Note: the PDK is modified. The flow below ran on ASAP7 with modified .lib files, in which the cells' delays, pin capacitances and power were randomly rescaled. The results are therefore not those of the original ASAP7. The other PDK files (.lef, .gds, wire RC) are unchanged.

File: src/rtl/seq_divider_pkg.sv
// Shared types and constants for the iterative restoring divider.
package div_pkg;
  localparam int DEF_WIDTH = 8;

  typedef enum logic [1:0] {
    S_IDLE = 2'd0,
    S_RUN  = 2'd1,
    S_DONE = 2'd2
  } state_e;

  function automatic int cnt_w(input int w);
    return $clog2(w + 1);
  endfunction
endpackage

File: src/rtl/seq_divider_if.sv
// Start/done handshake and operand/result bus for seq_divider.
interface seq_divider_if import div_pkg::*; #(
  parameter int WIDTH = DEF_WIDTH
);
  logic             start;
  logic [WIDTH-1:0] dividend;
  logic [WIDTH-1:0] divisor;
  logic             ready;
  logic             busy;
  logic             done;
  logic [WIDTH-1:0] quotient;
  logic [WIDTH-1:0] remainder;
  logic             div_by_zero;

  modport master (
    output start, dividend, divisor,
    input  ready, busy, done, quotient, remainder, div_by_zero
  );
  modport slave (
    input  start, dividend, divisor,
    output ready, busy, done, quotient, remainder, div_by_zero
  );
endinterface

File: src/rtl/seq_divider_step.sv
// One restoring-division step: shift in a dividend bit, trial-subtract, keep or restore.
module div_step import div_pkg::*; #(
  parameter int WIDTH = DEF_WIDTH
) (
  input  logic [WIDTH-1:0] rem_i,
  input  logic             bit_i,
  input  logic [WIDTH-1:0] divisor_i,
  output logic [WIDTH-1:0] rem_o,
  output logic             q_o
);
  logic [WIDTH:0]   shifted;
  logic [WIDTH+1:0] trial;

  // The shifted remainder can exceed WIDTH bits when divisor > 2^(WIDTH-1),
  // so the carry-out is kept and the subtract is one bit wider.
  assign shifted = {rem_i, bit_i};
  assign trial   = {1'b0, shifted} - {2'b00, divisor_i};
  assign q_o     = ~trial[WIDTH+1];
  assign rem_o   = q_o ? trial[WIDTH-1:0] : shifted[WIDTH-1:0];
endmodule

File: src/rtl/seq_divider.sv
// Iterative restoring divider, one quotient bit per cycle, start/done handshake.
// Define DIV_SIGNED_EN for two's-complement truncating division.
module seq_divider import div_pkg::*; #(
  parameter int WIDTH = DEF_WIDTH
) (
  input  logic          clk,
  input  logic          rst,
  seq_divider_if.slave  bus
);
  localparam int CW = cnt_w(WIDTH);

  state_e           state_q, state_d;
  logic [CW-1:0]    count_q, count_d;
  logic [WIDTH-1:0] rem_q, rem_d, quot_q, quot_d;
  logic [WIDTH-1:0] dvs_q, dvs_d, dvd_q, dvd_d;
  logic [WIDTH-1:0] quotient_q, quotient_d, remainder_q, remainder_d;
  logic             zero_q, zero_d, dbz_q, dbz_d;
  logic [WIDTH-1:0] step_rem, a_mag, b_mag, q_raw, q_fin, r_fin;
  logic             step_q, accept;

  div_step #(.WIDTH(WIDTH)) u_step (
    .rem_i     (rem_q),
    .bit_i     (quot_q[WIDTH-1]),
    .divisor_i (dvs_q),
    .rem_o     (step_rem),
    .q_o       (step_q)
  );

  assign q_raw = {quot_q[WIDTH-2:0], step_q};

`ifdef DIV_SIGNED_EN
  logic qneg_q, qneg_d, rneg_q, rneg_d;
  assign a_mag = bus.dividend[WIDTH-1] ? (~bus.dividend + 1'b1) : bus.dividend;
  assign b_mag = bus.divisor[WIDTH-1]  ? (~bus.divisor  + 1'b1) : bus.divisor;
  assign q_fin = qneg_q ? (~q_raw + 1'b1) : q_raw;
  assign r_fin = rneg_q ? (~step_rem + 1'b1) : step_rem;
`else
  assign a_mag = bus.dividend;
  assign b_mag = bus.divisor;
  assign q_fin = q_raw;
  assign r_fin = step_rem;
`endif

  assign accept = bus.start && (state_q != S_RUN);

  always_comb begin
    state_d     = state_q;
    count_d     = count_q;
    rem_d       = rem_q;
    quot_d      = quot_q;
    dvs_d       = dvs_q;
    dvd_d       = dvd_q;
    quotient_d  = quotient_q;
    remainder_d = remainder_q;
    zero_d      = zero_q;
    dbz_d       = dbz_q;
`ifdef DIV_SIGNED_EN
    qneg_d      = qneg_q;
    rneg_d      = rneg_q;
`endif
    case (state_q)
      S_RUN: begin
        rem_d   = step_rem;
        quot_d  = q_raw;
        count_d = count_q - 1'b1;
        if (count_q == CW'(1)) begin
          state_d     = S_DONE;
          quotient_d  = zero_q ? '1    : q_fin;
          remainder_d = zero_q ? dvd_q : r_fin;
          dbz_d       = zero_q;
        end
      end
      default: begin
        if (accept) begin
          // A zero divisor still spends one RUN cycle so done lands two cycles after start.
          zero_d  = (bus.divisor == '0);
          count_d = (bus.divisor == '0) ? CW'(1) : CW'(WIDTH);
          dvd_d   = bus.dividend;
          dvs_d   = b_mag;
          quot_d  = a_mag;
          rem_d   = '0;
          dbz_d   = 1'b0;
          state_d = S_RUN;
`ifdef DIV_SIGNED_EN
          qneg_d  = bus.dividend[WIDTH-1] ^ bus.divisor[WIDTH-1];
          rneg_d  = bus.dividend[WIDTH-1];
`endif
        end else begin
          state_d = S_IDLE;
        end
      end
    endcase
  end

  always_ff @(posedge clk) begin
    if (rst) begin
      state_q     <= S_IDLE;
      count_q     <= '0;
      rem_q       <= '0;
      quot_q      <= '0;
      dvs_q       <= '0;
      dvd_q       <= '0;
      quotient_q  <= '0;
      remainder_q <= '0;
      zero_q      <= 1'b0;
      dbz_q       <= 1'b0;
`ifdef DIV_SIGNED_EN
      qneg_q      <= 1'b0;
      rneg_q      <= 1'b0;
`endif
    end else begin
      state_q     <= state_d;
      count_q     <= count_d;
      rem_q       <= rem_d;
      quot_q      <= quot_d;
      dvs_q       <= dvs_d;
      dvd_q       <= dvd_d;
      quotient_q  <= quotient_d;
      remainder_q <= remainder_d;
      zero_q      <= zero_d;
      dbz_q       <= dbz_d;
`ifdef DIV_SIGNED_EN
      qneg_q      <= qneg_d;
      rneg_q      <= rneg_d;
`endif
    end
  end

  assign bus.ready       = (state_q != S_RUN);
  assign bus.busy        = (state_q == S_RUN);
  assign bus.done        = (state_q == S_DONE);
  assign bus.quotient    = quotient_q;
  assign bus.remainder   = remainder_q;
  assign bus.div_by_zero = dbz_q;
endmodule

File: src/flat_wrapper.sv
// flat-port wrapper written by rule: the top's interface ports become plain ports
module seq_divider_flat import div_pkg::*;
#(
  parameter int WIDTH = DEF_WIDTH
)
  (clk, rst, bus_start, bus_dividend, bus_divisor, bus_ready, bus_busy, bus_done, bus_quotient, bus_remainder, bus_div_by_zero);
  seq_divider_if #(.WIDTH(WIDTH)) bus_i ();
  input  logic clk;
  input  logic rst;
  input wire logic [$bits(bus_i.start)-1:0] bus_start;
  input wire logic [$bits(bus_i.dividend)-1:0] bus_dividend;
  input wire logic [$bits(bus_i.divisor)-1:0] bus_divisor;
  output wire logic [$bits(bus_i.ready)-1:0] bus_ready;
  output wire logic [$bits(bus_i.busy)-1:0] bus_busy;
  output wire logic [$bits(bus_i.done)-1:0] bus_done;
  output wire logic [$bits(bus_i.quotient)-1:0] bus_quotient;
  output wire logic [$bits(bus_i.remainder)-1:0] bus_remainder;
  output wire logic [$bits(bus_i.div_by_zero)-1:0] bus_div_by_zero;
  assign bus_i.start = bus_start;
  assign bus_i.dividend = bus_dividend;
  assign bus_i.divisor = bus_divisor;
  assign bus_ready = bus_i.ready;
  assign bus_busy = bus_i.busy;
  assign bus_done = bus_i.done;
  assign bus_quotient = bus_i.quotient;
  assign bus_remainder = bus_i.remainder;
  assign bus_div_by_zero = bus_i.div_by_zero;
  seq_divider #(.WIDTH(WIDTH)) u_core (.clk(clk), .rst(rst), .bus(bus_i));
endmodule
File: config.mk
export PLATFORM = asap7
export DESIGN_NAME = seq_divider_flat
export DESIGN_NICKNAME = d
export VERILOG_FILES = /design/src/rtl/seq_divider_pkg.sv /design/src/rtl/seq_divider_if.sv /design/src/rtl/seq_divider_step.sv /design/src/rtl/seq_divider.sv /design/src/flat_wrapper.sv
export SDC_FILE = /design/constraint.sdc
export NUM_CORES = 1
export LEC_CHECK = 0
export BUFFER_PORTS_ARGS = -buffer_cell BUFx4_ASAP7_75t_R
export CAP_MARGIN = 20
export CORE_UTILIZATION = 50
export CORNER = TC
export DETAILED_ROUTE_END_ITERATION = 10
export PLACE_DENSITY = 0.69
export SLEW_MARGIN = 25
export SYNTH_ARGS = -nofsm -noshare
export SYNTH_HDL_FRONTEND = slang
export SYNTH_SLANG_ARGS = --single-unit
export TC_NLDM_LIB_FILES = /design/modified/asap7sc7p5t_AO_RVT_TT_nldm_211120.lib /design/modified/asap7sc7p5t_INVBUF_RVT_TT_nldm_220122.lib /design/modified/asap7sc7p5t_OA_RVT_TT_nldm_211120.lib /design/modified/asap7sc7p5t_SIMPLE_RVT_TT_nldm_211120.lib /design/modified/asap7sc7p5t_SEQ_RVT_TT_nldm_220123.lib
File: constraint.sdc
# times in ps, capacitances in fF
create_clock -name clk -period 550 [get_ports clk]
set_input_delay 55 -clock clk [delete_from_list [all_inputs] [get_ports clk]]
set_output_delay 55 -clock clk [all_outputs]
set_load 5 [all_outputs]
File: asap7_excerpts/config.mk
# Some lines of asap7/config.mk
# The design's config.mk overrides what is set with ?=.
export DONT_USE_CELLS          = *x1p*_ASAP7* *xp*_ASAP7*
export DONT_USE_CELLS          += SDF* ICG*
export MIN_ROUTING_LAYER       ?= M2
export MIN_CLK_ROUTING_LAYER   ?= M4
export MAX_ROUTING_LAYER       ?= M7
File: asap7_excerpts/tech.lef
# Some lines of asap7/lef/asap7_tech_1x_201209.lef
LAYER M2
  TYPE ROUTING ;
  DIRECTION HORIZONTAL ;
  WIDTH 0.018 ;
  PITCH 0.045 0.036 ;
END M2
LAYER M3
  TYPE ROUTING ;
  DIRECTION VERTICAL ;
  PITCH 0.036 ;
  WIDTH 0.018 ;
END M3
LAYER M4
  TYPE ROUTING ;
  DIRECTION HORIZONTAL ;
  PITCH 0.048 ;
  WIDTH 0.024 ;
END M4
LAYER M5
  TYPE ROUTING ;
  DIRECTION VERTICAL ;
  PITCH 0.048 ;
  WIDTH 0.024 ;
END M5
LAYER M6
  TYPE ROUTING ;
  DIRECTION HORIZONTAL ;
  PITCH 0.064 ;
  WIDTH 0.032 ;
END M6
LAYER M7
  TYPE ROUTING ;
  DIRECTION VERTICAL ;
  PITCH 0.064 ;
  WIDTH 0.032 ;
  TYPE ROUTING ;
  DIRECTION VERTICAL ;
END M7
# Some lines of asap7/lef/asap7sc7p5t_28_R_1x_220121a.lef
SITE asap7sc7p5t
  CLASS CORE ;
  SIZE 0.054 BY 0.270 ;
END asap7sc7p5t
File: asap7_excerpts/setRC.tcl
# Some lines of asap7/setRC.tcl
# Resistance in kohm and capacitance in fF, per um of wire. Final timing uses extracted values instead.
set_layer_rc -layer M2 -resistance 4.62311E-02 -capacitance 1.84542E-01
set_layer_rc -layer M3 -resistance 3.63251E-02 -capacitance 1.53955E-01
set_layer_rc -layer M4 -resistance 2.03083E-02 -capacitance 1.89434E-01
set_layer_rc -layer M5 -resistance 1.93005E-02 -capacitance 1.71593E-01
set_layer_rc -layer M6 -resistance 1.18619E-02 -capacitance 1.76146E-01
set_layer_rc -layer M7 -resistance 1.25311E-02 -capacitance 1.47030E-01
set_wire_rc -signal -resistance 3.23151E-02 -capacitance 1.73323E-01
set_wire_rc -clock -resistance 5.13971E-02 -capacitance 1.44549E-01
File: asap7_excerpts/modified/cells.lib
/* Modified .lib (not the original ASAP7 values) */
/* An excerpt, not the whole library; the values are the modified ones that the flow read. It holds,
   for a selection of cell families, the type with the most instances after synthesis of run 1. It
   also covers part of the worst setup path after synthesis of run 1. Some of that path's arcs have
   their delay table, with only the index points near the path's slews and loads. Of an arc's
   conditions, only those that set its delay on the path are kept. The other tables are samples, cut
   to their first index points. All files have the units and conditions of the first. Other cells,
   attributes and tables are omitted. */
/* /design/modified/asap7sc7p5t_AO_RVT_TT_nldm_211120.lib (modified) */
library (asap7sc7p5t_AO_RVT_TT_nldm_211120) {
  delay_model : table_lookup;
  capacitive_load_unit (1,ff);
  leakage_power_unit : "1pW";
  time_unit : "1ps";
  voltage_unit : "1V";
  input_threshold_pct_fall : 50;
  input_threshold_pct_rise : 50;
  nom_voltage : 0.7;
  output_threshold_pct_fall : 50;
  output_threshold_pct_rise : 50;
  slew_lower_threshold_pct_fall : 10;
  slew_lower_threshold_pct_rise : 10;
  slew_upper_threshold_pct_fall : 90;
  slew_upper_threshold_pct_rise : 90;
  lu_table_template (delay_template_7x7_x1) {
    variable_1 : input_net_transition;
    variable_2 : total_output_net_capacitance;
  }
  power_lut_template (power_template_7x7_x1) {
    variable_1 : input_transition_time;
    variable_2 : total_output_net_capacitance;
  }
  cell (AO32x2_ASAP7_75t_R) {
    area : 0.13122;
    pin (Y) {
      direction : output;
      function : "(A1 * A2 * A3) + (B1 * B2)";
      max_capacitance : 92.16;
      timing () {
        related_pin : "B1";
        timing_sense : positive_unate;
        timing_type : combinational;
        when : "(A1 * A2 * !A3 * B2)";
        cell_rise (delay_template_7x7_x1) {
          index_1 ("5, 10, 20");
          index_2 ("1.44, 2.88, 5.76");
          values ( \
            "16.3398, 18.9181, 23.1355", \
            "17.2943, 19.8067, 24.018", \
            "19.0856, 21.658, 25.8678" \
          );
        }
      }
    }
    pin (A1) {
      direction : input;
      capacitance : 0.569407;
      rise_capacitance : 0.5644;
      fall_capacitance : 0.569407;
    }
    pin (A2) {
      direction : input;
      capacitance : 0.466655;
      rise_capacitance : 0.466655;
      fall_capacitance : 0.463024;
    }
    pin (A3) {
      direction : input;
      capacitance : 0.519674;
      rise_capacitance : 0.519674;
      fall_capacitance : 0.51586;
    }
    pin (B1) {
      direction : input;
      capacitance : 0.4978;
      rise_capacitance : 0.4978;
      fall_capacitance : 0.497755;
    }
    pin (B2) {
      direction : input;
      capacitance : 0.449505;
      rise_capacitance : 0.449505;
      fall_capacitance : 0.44377;
    }
  }
  cell (AO33x2_ASAP7_75t_R) {
    area : 0.1458;
    pin (Y) {
      direction : output;
      function : "(A1 * A2 * A3) + (B1 * B2 * B3)";
      max_capacitance : 92.16;
      timing () {
        related_pin : "B2";
        timing_sense : positive_unate;
        timing_type : combinational;
        when : "(A1 * A2 * !A3 * B1 * B3)";
        cell_fall (delay_template_7x7_x1) {
          index_1 ("10, 20");
          index_2 ("1.44, 2.88");
          values ( \
            "23.5537, 26.0027", \
            "25.2058, 27.6557" \
          );
        }
      }
    }
    pin (A1) {
      direction : input;
      capacitance : 0.551809;
      rise_capacitance : 0.546346;
      fall_capacitance : 0.551809;
    }
    pin (A2) {
      direction : input;
      capacitance : 0.480442;
      rise_capacitance : 0.480442;
      fall_capacitance : 0.477152;
    }
    pin (A3) {
      direction : input;
      capacitance : 0.517625;
      rise_capacitance : 0.517625;
      fall_capacitance : 0.513789;
    }
    pin (B1) {
      direction : input;
      capacitance : 0.5885;
      rise_capacitance : 0.588086;
      fall_capacitance : 0.5885;
    }
    pin (B2) {
      direction : input;
      capacitance : 0.524035;
      rise_capacitance : 0.524035;
      fall_capacitance : 0.516102;
    }
    pin (B3) {
      direction : input;
      capacitance : 0.547718;
      rise_capacitance : 0.547718;
      fall_capacitance : 0.539021;
    }
  }
  cell (AOI211x1_ASAP7_75t_R) {
    area : 0.17496;
    leakage_power () {
      value : 220.179;
    }
    pin (Y) {
      direction : output;
      function : "(!A1 * !B * !C) + (!A2 * !B * !C)";
      max_capacitance : 46.08;
      internal_power () {
        related_pin : "C";
        when : "(!A1 * !A2 * !B)";
        rise_power (power_template_7x7_x1) {
          index_1 ("5, 10, 20");
          index_2 ("0.72, 1.44");
          values ( \
            "0.165027, 0.167193", \
            "0.160991, 0.163081", \
            "0.157651, 0.159905" \
          );
        }
      }
    }
    pin (A1) {
      direction : input;
      capacitance : 0.919914;
      rise_capacitance : 0.910964;
      fall_capacitance : 0.919914;
    }
    pin (A2) {
      direction : input;
      capacitance : 1.01366;
      rise_capacitance : 0.995987;
      fall_capacitance : 1.01366;
    }
    pin (B) {
      direction : input;
      capacitance : 0.986353;
      rise_capacitance : 0.970999;
      fall_capacitance : 0.986353;
    }
    pin (C) {
      direction : input;
      capacitance : 1.07989;
      rise_capacitance : 1.07989;
      fall_capacitance : 1.07913;
    }
  }
}
/* /design/modified/asap7sc7p5t_INVBUF_RVT_TT_nldm_220122.lib (modified) */
library (asap7sc7p5t_INVBUF_RVT_TT_nldm_211120) {
  lu_table_template (delay_template_7x7_x1) {
    variable_1 : input_net_transition;
    variable_2 : total_output_net_capacitance;
  }
  cell (BUFx2_ASAP7_75t_R) {
    area : 0.0729;
    leakage_power () {
      value : 223.739;
    }
    pin (Y) {
      direction : output;
      function : "A";
      max_capacitance : 92.16;
      timing () {
        related_pin : "A";
        timing_sense : positive_unate;
        timing_type : combinational;
        cell_rise (delay_template_7x7_x1) {
          index_1 ("5, 10");
          index_2 ("1.44, 2.88, 5.76");
          values ( \
            "8.74094, 10.4523, 13.5362", \
            "9.65848, 11.3339, 14.4743" \
          );
        }
      }
    }
    pin (A) {
      direction : input;
      capacitance : 0.560993;
      rise_capacitance : 0.560993;
      fall_capacitance : 0.560941;
    }
  }
  cell (INVx1_ASAP7_75t_R) {
    area : 0.04374;
    leakage_power () {
      value : 140.687;
    }
    pin (Y) {
      direction : output;
      function : "!A";
      max_capacitance : 46.08;
      timing () {
        related_pin : "A";
        timing_sense : negative_unate;
        timing_type : combinational;
        cell_rise (delay_template_7x7_x1) {
          index_1 ("5, 10, 20");
          index_2 ("0.72, 1.44, 2.88");
          values ( \
            "4.42058, 6.2984, 9.96832", \
            "5.56759, 7.43418, 11.0803", \
            "7.41965, 9.7719, 13.5453" \
          );
        }
      }
    }
    pin (A) {
      direction : input;
      capacitance : 0.663323;
      rise_capacitance : 0.663323;
      fall_capacitance : 0.663022;
    }
  }
}
/* /design/modified/asap7sc7p5t_OA_RVT_TT_nldm_211120.lib (modified) */
library (asap7sc7p5t_OA_RVT_TT_nldm_211120) {
  lu_table_template (delay_template_7x7_x1) {
    variable_1 : input_net_transition;
    variable_2 : total_output_net_capacitance;
  }
  power_lut_template (power_template_7x7_x1) {
    variable_1 : input_transition_time;
    variable_2 : total_output_net_capacitance;
  }
  cell (OA211x2_ASAP7_75t_R) {
    area : 0.11664;
    leakage_power () {
      value : 209.149;
    }
    pin (Y) {
      direction : output;
      function : "(A1 * B * C) + (A2 * B * C)";
      max_capacitance : 92.16;
      timing () {
        related_pin : "C";
        timing_sense : positive_unate;
        timing_type : combinational;
        when : "(A1 * A2 * B)";
        cell_fall (delay_template_7x7_x1) {
          index_1 ("5, 10, 20");
          index_2 ("2.88, 5.76");
          values ( \
            "27.1001, 31.3604", \
            "28.1994, 32.4499", \
            "30.4775, 34.7083" \
          );
        }
      }
      internal_power () {
        related_pin : "C";
        when : "(!A1 * A2 * B)";
        rise_power (power_template_7x7_x1) {
          index_1 ("5, 10");
          index_2 ("1.44, 2.88, 5.76");
          values ( \
            "0.124067, 0.128142, 0.133349", \
            "0.122767, 0.126934, 0.132499" \
          );
        }
      }
    }
    pin (A1) {
      direction : input;
      capacitance : 0.595472;
      rise_capacitance : 0.58941;
      fall_capacitance : 0.595472;
    }
    pin (A2) {
      direction : input;
      capacitance : 0.630628;
      rise_capacitance : 0.630314;
      fall_capacitance : 0.630628;
    }
    pin (B) {
      direction : input;
      capacitance : 0.480451;
      rise_capacitance : 0.480451;
      fall_capacitance : 0.47281;
    }
    pin (C) {
      direction : input;
      capacitance : 0.493434;
      rise_capacitance : 0.493434;
      fall_capacitance : 0.482944;
    }
  }
  cell (OAI21x1_ASAP7_75t_R) {
    area : 0.11664;
    pin (Y) {
      direction : output;
      function : "(!A1 * !A2) + (!B)";
      max_capacitance : 46.08;
      timing () {
        related_pin : "B";
        timing_sense : negative_unate;
        timing_type : combinational;
        when : "(!A1 * A2)";
        cell_rise (delay_template_7x7_x1) {
          index_1 ("5, 10, 20, 40");
          index_2 ("0.72, 1.44, 2.88");
          values ( \
            "3.88324, 4.87188, 6.83615", \
            "5.01767, 6.08874, 8.01319", \
            "6.63986, 8.10249, 10.4863", \
            "8.83258, 10.9163, 14.1996" \
          );
        }
      }
    }
    pin (A1) {
      direction : input;
      capacitance : 1.35713;
      rise_capacitance : 1.35713;
      fall_capacitance : 1.3384;
    }
    pin (A2) {
      direction : input;
      capacitance : 1.16205;
      rise_capacitance : 1.16205;
      fall_capacitance : 1.16195;
    }
    pin (B) {
      direction : input;
      capacitance : 1.52584;
      rise_capacitance : 1.52323;
      fall_capacitance : 1.52584;
    }
  }
}
/* /design/modified/asap7sc7p5t_SIMPLE_RVT_TT_nldm_211120.lib (modified) */
library (asap7sc7p5t_SIMPLE_RVT_TT_nldm_211120) {
  lu_table_template (delay_template_7x7_x1) {
    variable_1 : input_net_transition;
    variable_2 : total_output_net_capacitance;
  }
  cell (AND3x1_ASAP7_75t_R) {
    area : 0.08748;
    leakage_power () {
      value : 232.756;
    }
    pin (Y) {
      direction : output;
      function : "(A * B * C)";
      max_capacitance : 46.08;
      timing () {
        related_pin : "A";
        timing_sense : positive_unate;
        timing_type : combinational;
        cell_rise (delay_template_7x7_x1) {
          index_1 ("5, 10");
          index_2 ("0.72, 1.44, 2.88");
          values ( \
            "11.1706, 13.0997, 16.3986", \
            "11.8315, 13.7846, 17.0457" \
          );
        }
      }
    }
    pin (A) {
      direction : input;
      capacitance : 0.825657;
      rise_capacitance : 0.824743;
      fall_capacitance : 0.825657;
    }
    pin (B) {
      direction : input;
      capacitance : 0.774221;
      rise_capacitance : 0.774221;
      fall_capacitance : 0.757541;
    }
    pin (C) {
      direction : input;
      capacitance : 0.773206;
      rise_capacitance : 0.773206;
      fall_capacitance : 0.754988;
    }
  }
  cell (FAx1_ASAP7_75t_R) {
    area : 0.20412;
    leakage_power () {
      value : 390.428;
    }
    pin (CON) {
      direction : output;
      function : "(!A * !B) + (!A * !CI) + (!B * !CI)";
      max_capacitance : 46.08;
      timing () {
        related_pin : "A";
        timing_sense : negative_unate;
        timing_type : combinational;
        cell_rise (delay_template_7x7_x1) {
          index_1 ("5, 10, 20");
          index_2 ("0.72, 1.44");
          values ( \
            "9.71465, 12.5644", \
            "10.5238, 13.4008", \
            "11.9718, 14.8452" \
          );
        }
      }
    }
    pin (SN) {
      direction : output;
      function : "(A * B * !CI) + (A * !B * CI) + (!A * B * CI) + (!A * !B * !CI)";
      max_capacitance : 46.08;
    }
    pin (A) {
      direction : input;
      capacitance : 1.97312;
      rise_capacitance : 1.96915;
      fall_capacitance : 1.97312;
    }
    pin (B) {
      direction : input;
      capacitance : 2.15645;
      rise_capacitance : 2.15553;
      fall_capacitance : 2.15645;
    }
    pin (CI) {
      direction : input;
      capacitance : 1.61402;
      rise_capacitance : 1.61168;
      fall_capacitance : 1.61402;
    }
  }
  cell (NAND2x1_ASAP7_75t_R) {
    area : 0.08748;
    leakage_power () {
      value : 182.471;
    }
    pin (Y) {
      direction : output;
      function : "(!A) + (!B)";
      max_capacitance : 46.08;
      timing () {
        related_pin : "A";
        timing_sense : negative_unate;
        timing_type : combinational;
        cell_rise (delay_template_7x7_x1) {
          index_1 ("5, 10");
          index_2 ("0.72, 1.44, 2.88");
          values ( \
            "7.57528, 9.73915, 13.9596", \
            "8.82752, 11.0624, 15.2688" \
          );
        }
      }
    }
    pin (A) {
      direction : input;
      capacitance : 1.00999;
      rise_capacitance : 1.00999;
      fall_capacitance : 0.97305;
    }
    pin (B) {
      direction : input;
      capacitance : 1.01014;
      rise_capacitance : 1.00862;
      fall_capacitance : 1.01014;
    }
  }
  cell (NOR2x1_ASAP7_75t_R) {
    area : 0.08748;
    leakage_power () {
      value : 110.785;
    }
    pin (Y) {
      direction : output;
      function : "(!A * !B)";
      max_capacitance : 46.08;
      timing () {
        related_pin : "A";
        timing_sense : negative_unate;
        timing_type : combinational;
        cell_rise (delay_template_7x7_x1) {
          index_1 ("5, 10");
          index_2 ("0.72, 1.44, 2.88");
          values ( \
            "4.74803, 6.18335, 9.01095", \
            "5.51725, 6.9639, 9.8062" \
          );
        }
      }
    }
    pin (A) {
      direction : input;
      capacitance : 1.00136;
      rise_capacitance : 0.963743;
      fall_capacitance : 1.00136;
    }
    pin (B) {
      direction : input;
      capacitance : 1.01718;
      rise_capacitance : 1.01718;
      fall_capacitance : 1.01471;
    }
  }
  cell (OR2x2_ASAP7_75t_R) {
    area : 0.08748;
    leakage_power () {
      value : 229.785;
    }
    pin (Y) {
      direction : output;
      function : "(A) + (B)";
      max_capacitance : 92.16;
    }
    pin (A) {
      direction : input;
      capacitance : 0.679001;
      rise_capacitance : 0.663914;
      fall_capacitance : 0.679001;
    }
    pin (B) {
      direction : input;
      capacitance : 0.697824;
      rise_capacitance : 0.697824;
      fall_capacitance : 0.696209;
    }
  }
  cell (OR5x1_ASAP7_75t_R) {
    area : 0.11664;
    pin (Y) {
      direction : output;
      function : "(A) + (B) + (C) + (D) + (E)";
      max_capacitance : 46.08;
      timing () {
        related_pin : "E";
        timing_sense : positive_unate;
        timing_type : combinational;
        cell_fall (delay_template_7x7_x1) {
          index_1 ("5, 10");
          index_2 ("0.72, 1.44, 2.88");
          values ( \
            "31.7997, 34.9901, 40.0609", \
            "32.5711, 35.7357, 40.8358" \
          );
        }
      }
    }
    pin (A) {
      direction : input;
      capacitance : 0.692326;
      rise_capacitance : 0.692326;
      fall_capacitance : 0.690498;
    }
    pin (B) {
      direction : input;
      capacitance : 0.629354;
      rise_capacitance : 0.613929;
      fall_capacitance : 0.629354;
    }
    pin (C) {
      direction : input;
      capacitance : 0.627128;
      rise_capacitance : 0.611261;
      fall_capacitance : 0.627128;
    }
    pin (D) {
      direction : input;
      capacitance : 0.627972;
      rise_capacitance : 0.612435;
      fall_capacitance : 0.627972;
    }
    pin (E) {
      direction : input;
      capacitance : 0.677965;
      rise_capacitance : 0.661302;
      fall_capacitance : 0.677965;
    }
  }
  cell (XNOR2x1_ASAP7_75t_R) {
    area : 0.17496;
    pin (Y) {
      direction : output;
      function : "(A * B) + (!A * !B)";
      max_capacitance : 46.08;
      timing () {
        related_pin : "A";
        timing_sense : positive_unate;
        timing_type : combinational;
        when : "B";
        cell_fall (delay_template_7x7_x1) {
          index_1 ("40, 80");
          index_2 ("1.44, 2.88");
          values ( \
            "19.9699, 22.8078", \
            "24.952, 27.9002" \
          );
        }
      }
    }
    pin (A) {
      direction : input;
      capacitance : 1.82347;
      rise_capacitance : 1.78363;
      fall_capacitance : 1.82347;
    }
    pin (B) {
      direction : input;
      capacitance : 1.81962;
      rise_capacitance : 1.80653;
      fall_capacitance : 1.81962;
    }
  }
  cell (XNOR2x2_ASAP7_75t_R) {
    area : 0.16038;
    leakage_power () {
      value : 418.67;
    }
    pin (Y) {
      direction : output;
      function : "(A * B) + (!A * !B)";
      max_capacitance : 92.16;
    }
    pin (A) {
      direction : input;
      capacitance : 1.16719;
      rise_capacitance : 1.16207;
      fall_capacitance : 1.16719;
    }
    pin (B) {
      direction : input;
      capacitance : 1.12842;
      rise_capacitance : 1.12842;
      fall_capacitance : 1.00292;
    }
  }
}
/* /design/modified/asap7sc7p5t_SEQ_RVT_TT_nldm_220123.lib (modified) */
library (asap7sc7p5t_SEQ_RVT_TT_nldm_220123) {
  lu_table_template (delay_template_7x7) {
    variable_1 : input_net_transition;
    variable_2 : total_output_net_capacitance;
  }
  power_lut_template (passive_power_template_7x1) {
    variable_1 : input_transition_time;
  }
  cell (DFFHQNx1_ASAP7_75t_R) {
    area : 0.2916;
    leakage_power () {
      value : 654.75;
    }
    pin (QN) {
      direction : output;
      function : "IQN";
      max_capacitance : 46.08;
      timing () {
        related_pin : "CLK";
        timing_sense : non_unate;
        timing_type : rising_edge;
        cell_fall (delay_template_7x7) {
          index_1 ("5, 10");
          index_2 ("1.44, 2.88, 5.76, 11.52");
          values ( \
            "48.6039, 56.5871, 68.5164, 88.3227", \
            "50.2718, 58.2558, 70.1854, 89.9868" \
          );
        }
      }
    }
    pin (CLK) {
      direction : input;
      capacitance : 0.598167;
      rise_capacitance : 0.597828;
      fall_capacitance : 0.598167;
      internal_power () {
        when : "(!D * !QN)";
        fall_power (passive_power_template_7x1) {
          index_1 ("5, 10, 20");
          values ( \
            "0.361517, 0.359355, 0.355639" \
          );
        }
      }
    }
    pin (D) {
      direction : input;
      capacitance : 0.704116;
      rise_capacitance : 0.704116;
      fall_capacitance : 0.70019;
    }
    ff (IQN,IQNN) {
      clocked_on : "CLK";
      next_state : "!D";
    }
  }
}
The following results are with the modified .lib, not the original.
Use of the excerpt's cells after synthesis of run 1

Instances and area:

| cell             | count | area (µm²) |
|---|---|---|
| DFFHQNx1         | 56    | 16.330 |
| INVx1            | 45    | 1.968 |
| OA211x2          | 28    | 3.266 |
| NAND2x1          | 21    | 1.837 |
| AOI211x1         | 17    | 2.974 |
| BUFx2            | 16    | 1.166 |
| AND3x1           | 14    | 1.225 |
| OR2x2            | 11    | 0.962 |
| NOR2x1           | 10    | 0.875 |
| XNOR2x2          | 7     | 1.123 |
| OAI21x1          | 5     | 0.583 |
| XNOR2x1          | 2     | 0.350 |
| OR5x1            | 2     | 0.233 |
| FAx1             | 1     | 0.204 |
| AO33x2           | 1     | 0.146 |
| AO32x2           | 1     | 0.131 |
| other types (24) | 85    | 10.177 |
| total            | 322   | 43.550 |

Worst setup path after synthesis of run 1, arc by arc

OpenSTA, ideal clock, no wires.

Path kind: reg2reg
Clock arrival at the launching flip-flop: 0.0 ps

Arc by arc:

| cell     | pins      | edge in and out | input transition (ps) | load capacitance (fF) | arc delay (ps) | output arrival (ps) |
|---|---|---|---|---|---|---|
| DFFHQNx1 | CLK -> QN | rise -> fall    | 0.0                   | 4.72                  | 62.5           | 62.5 |
| XNOR2x1  | A -> Y    | fall -> fall    | 44.7                  | 1.59                  | 20.8           | 83.4 |
| OA211x2  | C -> Y    | fall -> fall    | 13.7                  | 2.94                  | 29.1           | 112.5 |
| AO33x2   | B2 -> Y   | fall -> fall    | 13.7                  | 1.91                  | 25.0           | 137.5 |
| OR5x1    | E -> Y    | fall -> fall    | 10.0                  | 1.53                  | 36.0           | 173.5 |
| OAI21x1  | B -> Y    | fall -> rise    | 15.7                  | 1.06                  | 6.5            | 180.1 |
| AO32x2   | B1 -> Y   | rise -> rise    | 11.3                  | 0.70                  | 16.2           | 196.3 |

Arrival: 196.3 ps
Data required time: 535.5 ps
Path slack: 339.2 ps

The following results are with the modified .lib, not the original.
==> flow_summary.yaml, run 1 <==
critical_path:
  cp.arrival_ps: 247
  slowest_stage: "DFFHQNx1"
  cp_common_cell: "INVx1"
  startpoint: "u_core.state_q[0]"
  reg2reg_from: "u_core.state_q[0]"
  slowest_delay_ps: 64
  reg2reg_slack_ps: 261
  crit_required_ps: 495
  worstSetupPathType: "register to output pin"
  path_cells: "INVx1 > NAND2x1 > INVx1 > BUFx4"
  end_kind: "output pin"
  critPathLaunchType: "register"
  worst-path-max-fanout: 19
sta:
  tightestPinTransition_ps: 143.7
  relSlewSlack_pct: 55.10
  rsz0062_at_grt: "no"
  skew_ps: 6.934
  final_period_minus_worst_setup_slack_ps: 302.0
  slew_viol_final: 0
  fin_crit_sh_pct: 54.92
  setup_viol: 0
  hold_viol: 0
  fin_tns_setup_ps: 0
  fmax_mhz: 3311
synth:
  yosysWarnings: 1
  ys_top_cells_by_area: "DFFHQNx1, OA211x2, AOI211x1, INVx1, NAND2x1"
  synth_seq_cells: 56
  synth_flop_cell: "DFFHQNx1"
  synth_comb_area_leader: "compound AO/OA/AOI/OAI gates"
  synth-compound-area-share_pct: 32.14
  synth.avg_cell_area_sq_um: 0.1352
  synthArstFlopShare_pct: 0
  synth_nets: 342
  synth_top_cell_area_share_pct: 37.50
  synth_xor_area_share_pct: 4.486
  ys_types: 40
  synth_area_leader_cell: "DFFHQNx1"
  ys_seq_area_share_pct: 37.50
  synth-adder-area-share_pct: 0.7700
  synth_simple_gate_area_share_pct: 16.91
  synth_cells: 322
  syn_area_sq_um: 43.55
clock_network:
  cts_setup_buffers: 0
  cts_sinks: 56
  clock-root-buffer: "BUFx2"
  clk_pin_slew_worst_paths_ps: 37
  cts_tree: "built"
  post_cts_resized: 0
  clk_path_buf_depth: 2
  htree_levels: 2
  clk_latency_ps: 35
  cts_buffers: 5
  hold_buffers: 0
floorplan:
  initial_core_util_pct: 51.08
  fp.dieW_microns: 11.33
  core_area_sq_um: 85.26
  rows: 34
  io_pins: 39
  dieHeight_microns: 11.33
  die_area_sq_um: 128.4
drt:
  ant_nets: 0
  finalWirelength_microns: 839
  drtIter0Drc: 88
  post_drt_via_cell_ratio: 7.336
  firstDrtPassIters: 3
  via_count: 3059
  route.detailed.drc: 0
  wl_per_cell_microns: 2.012
worst_hold_path:
  hold_start: "rst"
  hold_class: "input pin to register"
global_routing:
  grt_pass1_vias: 2820
  gr-total-overflow: 0
  use_m2_pct: 20.87
  busiest_layer: "M2"
  use_m3_pct: 15.55
  grt_usage_pct: 8.274
  m4_usage_pct: 2.217
  grt_pass1_wl_microns: 1340
  grt_start_max_net_pins: 27
layout:
  n_antenna_cell: 0
  area_delta_synth_final_pct: 12.46
  layout-drive-gt1-share_pct: 36.39
  register_area_sq_um: 16.33
  multiInputGateArea_sq_um: 23.65
  fillers: 460
  nets: 368
  final_cells: 417
outcome:
  status: "finished, final reports clean"
flow_run:
  maxCapViolations: 0
pwr:
  p_leak_nw: 90.65
  power_density_mw_per_mm2: 5142
  peakVddDrop_mv: 1.762
placement:
  port_buffers: 38
  gp_congestion: 0.5335
  dp_hpwl_microns: 628.3
  dp.cells: 409
## synth_stat cells (all sizes together), types with 2 or more instances
master,instances
AOI211,17
NOR2,10
AND2,12
AOI21,3
AO31,4
AO222,3
OR5,2
OR4,2
AO32,11
DFFHQN,56
NAND2,21
BUF,19
AND3,14
AOI22,4
OA211,28
XOR2,3
OR2,11
OAI21,5
AO21,12
OA21,8
INV,46
AO221,4
AO22,4
XNOR2,9
OR3,5
## routing by layer
metal	vias up	wire [microns]
M5	0	23
M1	1190	-
M3	156	389
M7	-	0
M4	26	70
M6	0	0
M2	1687	355
## stage by stage
step	area [sq um]	total power, W	utilization, %	hold WS [ps]	setup slack, ps
6_report	48.97	0.0002518	57.44	29.93	248.0
3_3_place_gp	47.87	0.0001825	56.14	49.59	283.8
4_1_cts	48.97	0.0002521	57.44	32.01	253.9
2_1_floorplan	43.55	0.0001719	-	48.23	339.2
3_5_place_dp	47.87	0.0001832	56.14	49.75	276.9
5_1_grt	48.97	0.0002608	57.44	29.22	238.9
## area by class of cell
class,count,share of cell area (%)
clock buffers,7,1.608
clock inverters,1,0.6550
inverters,46,4.138
multi-input cells,201,48.29
flip-flops and latches,56,33.34
well taps,68,4.049
repair buffers,38,7.919
## state kept, by name, indices dropped and copies added, names as in the netlist, 2 cells and up
register              count
u_core.bus.quotient       8
u_core.count_q            4
u_core.dvd_q              8
u_core.rem_q              8
u_core.quot_q             8
u_core.dvs_q              8
u_core.state_q            2
u_core.bus.remainder      8
## placed cells by master (no fill, tap or decap), types with 4 or more instances in the layout
cell type,Yosys,routed
AND2x2,12,12
AND3x1,14,14
AO21x1,12,12
AO221x1,4,4
AO22x1,4,4
AO31x2,4,4
AO32x1,10,10
AOI211x1,17,17
AOI22x1,4,4
BUFx2,16,5
BUFx4,0,39
DFFHQNx1,56,56
INVx1,45,45
NAND2x1,21,21
NOR2x1,10,10
OA211x2,28,28
OA21x2,8,8
OAI21x1,5,5
OR2x2,11,11
OR3x1,5,5
XNOR2x2,7,7
## worst max-delay path: cells and delay by family (launching register included)
| kind | cells | cell delay [ps] |
|---|---|---|
| flip-flops | 1 | 64 |
| AND/OR/NAND/NOR | 1 | 52 |
| buffers and inverters | 3 | 92 |
## final timing paths
check,end,depth (start not counted)
max,bus_busy,4
max reg2reg,u_core.bus.remainder[3],7
min reg2reg,u_core.quot_q[4],1
min,u_core.bus.remainder[6],2
## cell families after synthesis
| logic type | count (synthesis) |
|---|---|
| xor gates and xnor gates | 12 |
| and+or+nand+nor | 81 |
| buffers and inverters | 65 |
| adders and majority gates | 2 |
| DFF | 56 |
| AOI/OAI and AO/OA | 106 |
## power by group
group          internal, W  total [W]  switching, W  leakage (nW)
clock            0.0000242  0.0000716     0.0000473          1.98
sequential       0.0000832  0.0000945     0.0000113          35.6
combinational    0.0000310  0.0000858     0.0000548          53.0
Note: power is estimated with default switching activity, not from simulation.
==> run 2: changes to the inputs <==
--- a/config.mk
+++ b/config.mk
@@ -10,7 +10,7 @@
 export CORE_UTILIZATION = 50
 export CORNER = TC
 export DETAILED_ROUTE_END_ITERATION = 10
-export PLACE_DENSITY = 0.69
+export PLACE_DENSITY = 0.71
 export SLEW_MARGIN = 25
 export SYNTH_ARGS = -nofsm -noshare
 export SYNTH_HDL_FRONTEND = slang
==> constraint.sdc (replaced) <==
# times in ps, capacitances in fF
create_clock -name clk -period 260 [get_ports clk]
set_input_delay 26 -clock clk [delete_from_list [all_inputs] [get_ports clk]]
set_output_delay 26 -clock clk [all_outputs]
set_load 5 [all_outputs]
The following results are with the modified .lib, not the original.
==> flow_summary.yaml, run 2 (synthesized netlist as in run 1, its figures left out) <==
outcome:
  status: "finished, final reports clean"
placement:
  place_area_sq_um: 48.74
  dp_hpwl_microns: 623.3
  gp_congestion: 0.5679
  port_buffers: 38
  dp_slack_ps: 42.81
sta:
  fin_crit_sh_pct: 85.34
  tightestPinTransition_ps: 73.01
  final_period_minus_worst_setup_slack_ps: 221.9
  slew_viol_final: 0
  setup_viol: 0
  hold_viol: 0
  relSlewSlack_pct: 77.19
  fin_ws_ps: 38.11
  fin_tns_setup_ps: 0
  fmax_mhz: 4507
  skew_ps: 4.778
  rsz0062_at_grt: "no"
layout:
  fin_util_pct: 57.90
  finalInstanceArea_sq_um: 49.37
  n_antenna_cell: 0
  area_delta_synth_final_pct: 13.36
  layout-drive-gt1-share_pct: 37.99
  layout_common_cells: "DFFHQNx1, INVx1, BUFx4, OA211x2, NAND2x1"
  layout_commonest_cell: "DFFHQNx1"
  fillers: 462
  nets: 378
critical_path:
  timing.rr.end: "u_core.rem_q[7]"
  cp_num_buf_inv: 0
  crit_family: "compound AO/OA/AOI/OAI gates"
  end_kind: "register"
  startpoint: "u_core.rem_q[2]"
  worst-path-stages: 6
  slowest_stage: "DFFHQNx1"
  endpoint: "u_core.rem_q[7]"
  reg2reg_from: "u_core.rem_q[2]"
  worst-path-max-fanout: 4
  worstSetupPathType: "register to register"
  cp.arrival_ps: 243
  path_cells: "XNOR2x1 > OA211x2 > AO33x2 > OR5x1 > OAI21x1 > AO32x2"
  crit_required_ps: 281
  critPathLaunchType: "register"
  reg2reg_slack_ps: 38
  slowest_delay_ps: 73
  worst-r2r-cell-count: 6
clock_network:
  clk_pin_slew_worst_paths_ps: 32
  cts_buffers: 5
  hold_buffers: 0
  post_cts_resized: 0
  cts_setup_buffers: 0
  clk_path_buf_depth: 2
  clk_latency_ps: 33
  htree_levels: 2
  clock-root-buffer: "BUFx2"
  cts_tree: "built"
  cts_sinks: 56
pwr:
  power_density_mw_per_mm2: 10430
  peakVddDrop_mv: 3.558
  p_leak_nw: 92.42
floorplan:
  core_area_sq_um: 85.26
  rows: 34
  io_pins: 39
  dieHeight_microns: 11.33
  fp.dieW_microns: 11.33
  die_area_sq_um: 128.4
  initial_core_util_pct: 51.08
global_routing:
  grt_pass1_wl_microns: 1346
  grt_pass1_vias: 2835
  grt_usage_pct: 8.351
  grt_start_max_net_pins: 25
  gr-total-overflow: 0
drt:
  route.detailed.drc: 0
  drtIter0Drc: 80
  post_drt_via_cell_ratio: 7.183
  ant_nets: 0
  firstDrtPassIters: 4
  via_count: 3060
  wl_per_cell_microns: 1.974
  finalWirelength_microns: 841
flow_run:
  maxCapViolations: 0
worst_hold_path:
  hold_class: "input pin to register"
-- run 2: worst min path at each step --
| stage | start | end | slack, ps | depth (start not counted) |
|---|---|---|---|---|
| after floorplan | bus_dividend[1] | u_core.dvd_q[1] | 36 | 1 |
| after global placement | rst | u_core.bus.remainder[6] | 45 | 2 |
| after detailed placement | rst | u_core.bus.remainder[6] | 45 | 2 |
| after CTS | rst | u_core.bus.remainder[6] | 4 | 2 |
| after global routing | rst | u_core.bus.remainder[6] | 3 | 2 |
| final | rst | u_core.bus.remainder[6] | 3 | 2 |
-- run 2: metal layers --
layer  global-route usage, %  up-vias  wire length [microns]
M2                     20.01     1658                    344
M3                     16.17      165                    398
M5                     2.165        0                     27
M4                     2.409       28                     70
M7                         0        -                      0
M6                         0        0                      0
M1                         -     1209                      -
-- run 2: metrics by stage --
stage	cells	hold slack [ps]	power [W]
after floorplan	322	35.86	0.0003636
after global placement	419	45.24	0.0003903
after detailed placement	419	45.36	0.0003917
after CTS	426	3.995	0.0005142
after global routing	426	3.134	0.0005321
final	426	2.623	0.0005147
-- run 2: power by group --
| part | leakage, nW | internal, W | switching [W] |
|---|---|---|---|
| logic | 55.5 | 0.0000692 | 0.000121 |
| registers | 35.6 | 0.000176 | 0.0000193 |
| clock network | 1.32 | 0.0000304 | 0.0000984 |
| total | 92.4 | 0.000276 | 0.000239 |
-- run 2: cell type report --
class	instances	area (sq um)	area share [%]
Multi-Input combinational cell	201	23.65	47.90
Sequential cell	56	16.33	33.08
Timing Repair Buffer	48	4.753	9.628
Inverter	46	2.027	4.105
Tap cell	68	1.983	4.017
Clock buffer	6	0.5103	1.034
Clock inverter	1	0.1166	0.2363
